### config.mk
export PLATFORM = ihp-sg13g2
export DESIGN_NAME = inst_fetch_queue
export DESIGN_NICKNAME = d
export VERILOG_FILES = /design/src/rtl/inst_fetch_queue_pkg.sv /design/src/rtl/inst_fetch_queue_ifq_fifo.sv /design/src/rtl/inst_fetch_queue.sv
export SDC_FILE = /design/constraint.sdc
export NUM_CORES = 1
export LEC_CHECK = 0
export ABC_AREA = 1
export BUFFER_PORTS_ARGS = -buffer_cell sg13g2_buf_4
export CORE_MARGIN = 18
export CORE_UTILIZATION = 59
export DETAILED_ROUTE_END_ITERATION = 6
export GPL_ROUTABILITY_DRIVEN = 0
export PLACE_DENSITY = 0.82
export SYNTH_ARGS = -nofsm -noshare
export SYNTH_HDL_FRONTEND = slang
export SYNTH_SLANG_ARGS = --single-unit
### constraint.sdc
create_clock -name clk -period 2.4 [get_ports clk]
set_clock_uncertainty 0.05 [all_clocks]
set_input_delay 0.6 -clock clk [delete_from_list [all_inputs] [get_ports clk]]
set_output_delay 0.6 -clock clk [all_outputs]
set_load 0.03 [all_outputs]
### src/rtl/inst_fetch_queue_pkg.sv
// inst_fetch_queue shared types and defaults
// Fetch widths, reset vector and queue entry layout
package inst_fetch_queue_pkg;

    localparam int          INST_WIDTH   = 32;
    localparam int          PC_WIDTH     = 32;
    localparam logic [31:0] IFQ_RESET_PC = 32'hBFC0_0000;
    localparam int          IFQ_DEPTH    = 4;

    typedef struct packed {
        logic [PC_WIDTH-1:0]   pc;
        logic [INST_WIDTH-1:0] inst;
    } ifq_entry_t;

    function automatic logic [PC_WIDTH-1:0] word_align(
        input logic [PC_WIDTH-1:0] a
    );
        return {a[PC_WIDTH-1:2], 2'b00};
    endfunction

endpackage

### src/rtl/inst_fetch_queue_ifq_fifo.sv
// ifq_fifo: small synchronous FIFO with clear
// Used for the pc-tag list and the instruction queue
module ifq_fifo #(
    parameter int WIDTH = 32,
    parameter int DEPTH = 4
) (
    input  logic                   clk,
    input  logic                   rst,
    input  logic                   clear,
    input  logic                   push,
    input  logic [WIDTH-1:0]       wdata,
    input  logic                   pop,
    output logic [WIDTH-1:0]       rdata,
    output logic [$clog2(DEPTH):0] count
);

    localparam int AW = $clog2(DEPTH);

    logic [WIDTH-1:0] mem_q [DEPTH];
    logic [WIDTH-1:0] mem_d [DEPTH];
    logic [AW-1:0]    wr_ptr_q, wr_ptr_d;
    logic [AW-1:0]    rd_ptr_q, rd_ptr_d;
    logic [AW:0]      count_q, count_d;

    // next pointers/count; clear overrides push and pop
    always_comb begin
        mem_d    = mem_q;
        wr_ptr_d = wr_ptr_q;
        rd_ptr_d = rd_ptr_q;
        count_d  = count_q;
        if (clear) begin
            wr_ptr_d = '0;
            rd_ptr_d = '0;
            count_d  = '0;
        end else begin
            if (push) begin
                mem_d[wr_ptr_q] = wdata;
                wr_ptr_d        = wr_ptr_q + 1'b1;
            end
            if (pop) begin
                rd_ptr_d = rd_ptr_q + 1'b1;
            end
            count_d = count_q + (AW+1)'(push) - (AW+1)'(pop);
        end
    end

    // storage and pointer registers
    always_ff @(posedge clk) begin
        if (rst) begin
            for (int i = 0; i < DEPTH; i++) begin
                mem_q[i] <= '0;
            end
            wr_ptr_q <= '0;
            rd_ptr_q <= '0;
            count_q  <= '0;
        end else begin
            mem_q    <= mem_d;
            wr_ptr_q <= wr_ptr_d;
            rd_ptr_q <= rd_ptr_d;
            count_q  <= count_d;
        end
    end

    assign rdata = mem_q[rd_ptr_q];
    assign count = count_q;

endmodule

### src/rtl/inst_fetch_queue.sv
// inst_fetch_queue: sequential fetch with prefetch queue and redirect flush
// Option: IFQ_BYPASS_EN presents a response to ID in the same cycle
module inst_fetch_queue
    import inst_fetch_queue_pkg::*;
#(
    parameter int          DEPTH    = IFQ_DEPTH,
    parameter logic [31:0] RESET_PC = IFQ_RESET_PC
) (
    input  logic        clk,
    input  logic        rst,
    output logic        imem_req,
    output logic [31:0] imem_addr,
    input  logic        imem_gnt,
    input  logic        imem_rvalid,
    input  logic [31:0] imem_rdata,
    input  logic        redirect,
    input  logic [31:0] redirect_pc,
    output logic        id_valid,
    input  logic        id_ready,
    output logic [31:0] id_pc,
    output logic [31:0] id_inst
);

    localparam int CW = $clog2(DEPTH) + 1;

    logic [PC_WIDTH-1:0] fetch_pc_q, fetch_pc_d;
    logic [CW-1:0]       outstanding_q, outstanding_d;
    logic [CW-1:0]       drop_q, drop_d;
    logic [CW-1:0]       q_count, tag_count;
    logic [CW:0]         inflight;
    logic                issue, resp_stale, resp_live;
    logic                tag_pop, q_push, q_pop, bypass;
    logic [PC_WIDTH-1:0] tag_pc;
    ifq_entry_t          head, q_wdata;

    assign inflight  = {1'b0, q_count} + {1'b0, outstanding_q};
    assign imem_req  = !rst && !redirect && (inflight < (CW+1)'(DEPTH));
    assign imem_addr = fetch_pc_q;
    assign issue     = imem_req && imem_gnt;

    // stale responses bypass the tag list; live ones consume a tag
    assign resp_stale = imem_rvalid && (drop_q != '0);
    assign tag_pop    = imem_rvalid && (drop_q == '0);
    assign resp_live  = tag_pop && !redirect;

    assign q_wdata.pc   = tag_pc;
    assign q_wdata.inst = imem_rdata;
    assign q_pop        = (q_count != '0) && id_ready && !redirect;
    assign q_push       = resp_live && !bypass;

    // ID-side presentation, optionally short-circuiting an empty queue
    always_comb begin
        bypass   = 1'b0;
        id_valid = (q_count != '0);
        id_pc    = head.pc;
        id_inst  = head.inst;
`ifdef IFQ_BYPASS_EN
        if ((q_count == '0) && resp_live) begin
            bypass   = id_ready;
            id_valid = 1'b1;
            id_pc    = tag_pc;
            id_inst  = imem_rdata;
        end
`endif
    end

    // fetch pointer, in-flight and stale-drop accounting
    always_comb begin
        fetch_pc_d    = fetch_pc_q;
        drop_d        = drop_q;
        outstanding_d = outstanding_q + CW'(issue) - CW'(imem_rvalid);
        if (issue) begin
            fetch_pc_d = fetch_pc_q + 32'd4;
        end
        if (resp_stale) begin
            drop_d = drop_q - 1'b1;
        end
        if (redirect) begin
            fetch_pc_d = word_align(redirect_pc);
            drop_d     = outstanding_d;
        end
    end

    // control registers
    always_ff @(posedge clk) begin
        if (rst) begin
            fetch_pc_q    <= RESET_PC;
            outstanding_q <= '0;
            drop_q        <= '0;
        end else begin
            fetch_pc_q    <= fetch_pc_d;
            outstanding_q <= outstanding_d;
            drop_q        <= drop_d;
        end
    end

    ifq_fifo #(
        .WIDTH (PC_WIDTH),
        .DEPTH (DEPTH)
    ) u_tag_fifo (
        .clk   (clk),
        .rst   (rst),
        .clear (redirect),
        .push  (issue),
        .wdata (fetch_pc_q),
        .pop   (tag_pop),
        .rdata (tag_pc),
        .count (tag_count)
    );

    ifq_fifo #(
        .WIDTH ($bits(ifq_entry_t)),
        .DEPTH (DEPTH)
    ) u_inst_q (
        .clk   (clk),
        .rst   (rst),
        .clear (redirect),
        .push  (q_push),
        .wdata (q_wdata),
        .pop   (q_pop),
        .rdata (head),
        .count (q_count)
    );

endmodule

== After elaboration in Yosys (flattened, before gate mapping) ==
Cells that the tools add are included.

* Register bits after elaboration: 433
* Bits in latches: 0
* Bits in writable memories: 0
* Bits in read-only memories: 0
* Input bits: 70
* Output and inout port bits: 98
* Logic and storage cells: 76
* Memories: 0

* Add/sub/neg operators: 11
* Multipliers: 0
* Divide/modulo/power cells: 0
* Magnitude comparators: 7
* Equality and inequality tests: 0
* Shifts and indexed selects: 0
* Multiplexer cells: 16
* Bitwise operators: 5
* Reductions and logical operators: 20

{| class="wikitable"
|+ Operators with widths
! operator !! number
|-
| $bwmux W256 || 1
|-
| $mux W64 || 3
|-
| $mux W32 || 5
|-
| $bmux W64 S2 || 1
|-
| $bwmux W128 || 1
|-
| $demux W64 S2 || 1
|-
| $bmux W32 S2 || 1
|-
| $demux W32 S2 || 1
|-
| $add A32 B3 Y32 const B || 1
|-
| $ge A3 B3 Y1 const B || 4
|-
| $not A2 Y3 || 4
|-
| $logic_and A1 B1 Y1 || 10
|-
| $add A2 B1 Y2 const B || 4
|-
| $add A3 B1 Y3 || 2
|-
| $lt A3 B1 Y1 const B || 2
|-
| $mux W3 || 2
|-
| $reduce_bool A3 Y1 || 2
|-
| $sub A3 B1 Y3 || 2
|-
| $add A3 B3 Y4 || 1
|-
| $lt A4 B3 Y1 const B || 1
|-
| $reduce_and A2 Y1 || 2
|-
| $reduce_bool A2 Y1 || 2
|-
| $logic_not A3 Y1 || 1
|-
| $sub A3 B1 Y3 const B || 1
|-
| other kinds (3) || 4
|}

== Longest topological paths before layout ==
* Depth after elaboration: 7
* Gate-level depth with buffers: 15
* Depth with buffers taken out: 14

== Cells and area by module ==
A second synthesis with hierarchy kept.

* Cell total of the unflattened synthesis: 2579
* Area total of the unflattened synthesis: 40417.0 sq um

{| class="wikitable"
|+ By module, submodules not included
! module !! times used !! cells an instance !! area an instance (sq um) !! sequential area each (sq um)
|-
| ifq_fifo at u_inst_q || 1 || 1526 || 24238.0 || 12884.1
|-
| ifq_fifo at u_tag_fifo || 1 || 787 || 12255.1 || 6613.5
|-
| inst_fetch_queue || 1 || 266 || 3924.0 || 1763.6
|}

== Worst setup path after synthesis ==
No wires, ideal clock.

* Kind: reg-to-reg
* Start: register fetch_pc_q[4] (netlist: imem_addr[4])
* End: register fetch_pc_q[28] (netlist: imem_addr[28])
* Setup time: 128 ps
* Arrival: 2184 ps
* Data required time: 2222 ps
* Slack: 38 ps
* Stages on the path, launching flop included: 15
* Buffers on the path: 1
* Clock period less this slack: 2362 ps
* Path through: dfrbpq_1 > buf_16 > nand3_1 > nor3_2 > nand4_1 > nor3_2 > nand4_1 > nor3_2 > nand4_1 > nor3_2 > nand4_1 > nor3_2 > nand2_2 > xnor2_1 > o21ai_1

* Word-level cells in the longest chain between the ends: 3

{| class="wikitable"
|+ Ends and longest elaborated chain
! element !! line !! source
|-
| start, declared || inst_fetch_queue.sv:26 || <nowiki>logic [PC_WIDTH-1:0] fetch_pc_q, fetch_pc_d;</nowiki>
|-
| start signal, assigned || inst_fetch_queue.sv:91 || <nowiki>fetch_pc_q <= fetch_pc_d;</nowiki>
|-
| $add A32 B3 Y32 || inst_fetch_queue.sv:73 || <nowiki>fetch_pc_d = fetch_pc_q + 32'd4;</nowiki>
|-
| $mux W32 || inst_fetch_queue.sv:72 || <nowiki>if (issue) begin</nowiki>
|-
| $mux W32 || inst_fetch_queue.sv:78 || <nowiki>if (redirect) begin</nowiki>
|}

Every way passes these cells. The select of a mux whose other input is x is not followed.
A chain may end at the register's enable or synchronous reset.

== Worst setup path after layout ==
* Start: register fetch_pc_q[4] (netlist: imem_addr[4])
* End: register fetch_pc_q[29] (netlist: imem_addr[29])

Same word-level chain as after synthesis.

==> run metrics <==
pwr/cell area=365 nW/µm²; final instance area=45,400 µm²; I/O Pins=168; area occupied by multi-input gates=13,100 µm²; Syn Inst Count=2,288; share of layout cells above drive strength 1=0.0940; Skew-Pair Late Insertion Delay=0.34 ns; Layout Nets=3,109; Max VDD drop=13.9 mV; DRC=0; Setup crit start kind=flop; Crit Path Max Fanout=5; DP Area=42,400 µm²; row count=65; first-pass GRT wire length=116 mm; Die Y=284 µm; Finish-stage setup viols=0; RSZ-0062 raised after global routing=true; minimum clock period=2.37 ns; fin util=0.746; status=completed; WS Path Type=reg2reg; Clock Sinks=415; Yosys warning count=1; Slew Limit Fails=0; CP Data Arrival Time=2.53 ns; Antenna Cells=0; mapped cell area=36,300 µm²; sequential share of the synthesized area=0.560; Die X-Extent=284 µm; dominant cell type by area after synthesis=dfrbpq_1; synthesized area per cell=15.9 µm²; largest net degree at the start of global routing=9; CP Capture Type=flop; die footprint=80,700 µm²; max incr delay on CP=0.20 ns; final setup TNS=0 ns; Num CTS Buffers=61; Final HPWL DP=56.1 mm; initial antenna violation count=0; total number of vias=18,111; Root Driver=buf_8; clk slew on worst S/H paths=0.03 ns; Syn-to-layout area delta=25.0%; Initial Util=0.597; Fin. Hold Viols=0; Power Total=16.6 mW; Slew @ Worst Pin=0.320 ns; Data required, critical path=2.56 ns; Max-cap violations=0; Top delay family on crit path=simple AND/OR/NAND/NOR gates; WP buf/inv=1; Synth cell types=30; crit-path most repeated cell=nor3_2; DR pass1 iterations=5; slew margin rel.=0.872; fill count=2,568; Peak Freq=423 MHz; core area=60,900 µm²; grt total ovfl=0; wirelength, routed=73.8 mm; Buffers on Ports=161; CTS tree=built; CP max stage cell=dfrbpq_2; HP Class=reg2reg; post-synthesis register bit count=415; via/cell ratio=5.95; top post-synthesis cells by area=dfrbpq_1 56%, a21oi_1 14%, o21ai_1 9.6%, nand2_1 5.3%, buf_1 5.3%; max-fanout violation count=0; H-Tree Depth=3; Initial DRC Count=1,038; critical path, cell by cell=nand3_1 -> nor3_2 -> nand4_1 -> nor3_2 -> nand4_1 -> nor3_2 -> nand4_1 -> nor3_2 -> nand4_1 -> nor3_2 -> inv_2 -> o21ai_1 -> nand3_1 -> nand2_1; Max clock buf depth=3; num tapcells=0; Tot GR Track Use=0.117; share of the synthesized area in the top cell type=0.560; WL per Instance=24.2 µm; antenna-violating nets left=0; register area=20,300 µm²; Final period util=0.986; Static Leak=1270 nW; vias in the first global route=18,019
repair_timing:
item | 4_1_cts | 5_1_grt
setup endpoints to repair | 11 | 31
pin swaps | 0 | 10
hold endpoints to repair | 0 | 0
gates resized for setup | 3 | 12
hold buffers | 0 | 0
setup buffers | 0 | 21
flip-flops by register name, summed over array words and instances, names as in the netlist:
register	flops
drop_q	3
imem_addr	30
outstanding_q	3
u_inst_q.count	3
u_inst_q.mem_q	248
u_inst_q.rd_ptr_q	2
u_inst_q.wr_ptr_q	2
u_tag_fifo.mem_q	120
u_tag_fifo.rd_ptr_q	2
u_tag_fifo.wr_ptr_q	2
metal layers:
metal	vias up	global-route usage	routed length, µm
Metal5	-	0	0
Metal4	0	0.00283	3110
Metal3	583	0.184	32500
Metal2	8219	0.291	38200
Metal1	9309	-	-
synth_stat cells:
master,instances
and3_1,1
nor3_2,7
nor2_1,36
buf_8,1
a21o_1,1
nand2b_1,2
tiehi,1
nand4_1,10
buf_1,263
inv_2,2
nand2_2,1
nand3_1,18
tielo,1
nor3_1,18
buf_2,2
mux2_1,6
buf_16,2
o21ai_1,384
xor2_1,3
nand2_1,264
inv_1,152
nor2b_1,7
a21oi_1,553
buf_4,1
a22oi_1,109
xnor2_1,10
and2_1,3
dfrbpq_1,415
nand3b_1,3
a221oi_1,12
layout by cell type (no fill, tap or decap), types with 4 or more instances in the layout:
| master | netlist | final |
|---|---|---|
| nor2b_1 | 7 | 7 |
| dfrbpq_2 | 0 | 4 |
| mux2_1 | 6 | 6 |
| nor3_1 | 18 | 15 |
| a21oi_1 | 553 | 553 |
| buf_1 | 263 | 340 |
| nor3_2 | 7 | 10 |
| a22oi_1 | 109 | 109 |
| buf_16 | 2 | 56 |
| buf_8 | 1 | 19 |
| o21ai_1 | 384 | 384 |
| buf_2 | 2 | 27 |
| tiehi | 1 | 415 |
| a221oi_1 | 12 | 12 |
| tielo | 1 | 4 |
| xnor2_1 | 10 | 10 |
| buf_4 | 1 | 163 |
| dfrbpq_1 | 415 | 411 |
| inv_1 | 152 | 151 |
| nand2_1 | 264 | 263 |
| nand4_1 | 10 | 10 |
| nand3_1 | 18 | 18 |
| nor2_1 | 36 | 35 |
kinds of logic after synthesis:
| group | Yosys count | share of synthesized area |
|---|---|---|
| compound gates | 1059 | 0.272 |
| buf+inv | 423 | 0.0798 |
| flops | 415 | 0.560 |
| simple gates | 370 | 0.0798 |
| xor+xnor | 13 | 0.00520 |
| mux | 6 | 0.00300 |
| other cells | 2 | 0.000400 |
layout make-up:
type	instances	area share
clock inverters	1	0.000120
tie cells	419	0.0670
clock buffers	65	0.0606
repair buffers	540	0.117
flip-flops and latches	415	0.448
inverters	154	0.0187
multi-input cells	1448	0.289
stage by stage:
stage               setup slack (ns)  std cells  hold WS [ns]
floorplan                     0.0377       2705         0.216
global placement               0.136       2952         0.228
detailed placement          -0.00335       2955         0.232
CTS                           0.0340       3021         0.240
global route                 -0.0921       3042         0.250
finish                        0.0335       3042         0.240
worst min-delay path, stage by stage (launching register included):
cell and delay (ns):
dfrbpq_1 0.16, inv_1 0.04, a21oi_1 0.05
report_power, final:
| part | switching, mW | internal [mW] |
|---|---|---|
| registers | 0.119 | 9.65 |
| clock network | 1.95 | 3.64 |
| logic | 0.766 | 0.430 |
final timing paths:
check	to	slack, ns	cells after the start	from
setup / recovery	imem_addr[29]	0.03	14	imem_addr[4]
hold / removal	u_tag_fifo.mem_q[6]	0.24	2	u_tag_fifo.mem_q[6]
setup reg to reg	imem_addr[29]	0.03	14	imem_addr[4]
hold reg to reg	u_tag_fifo.mem_q[6]	0.24	2	u_tag_fifo.mem_q[6]
No activity file was read; power rests on OpenSTA's default activity.
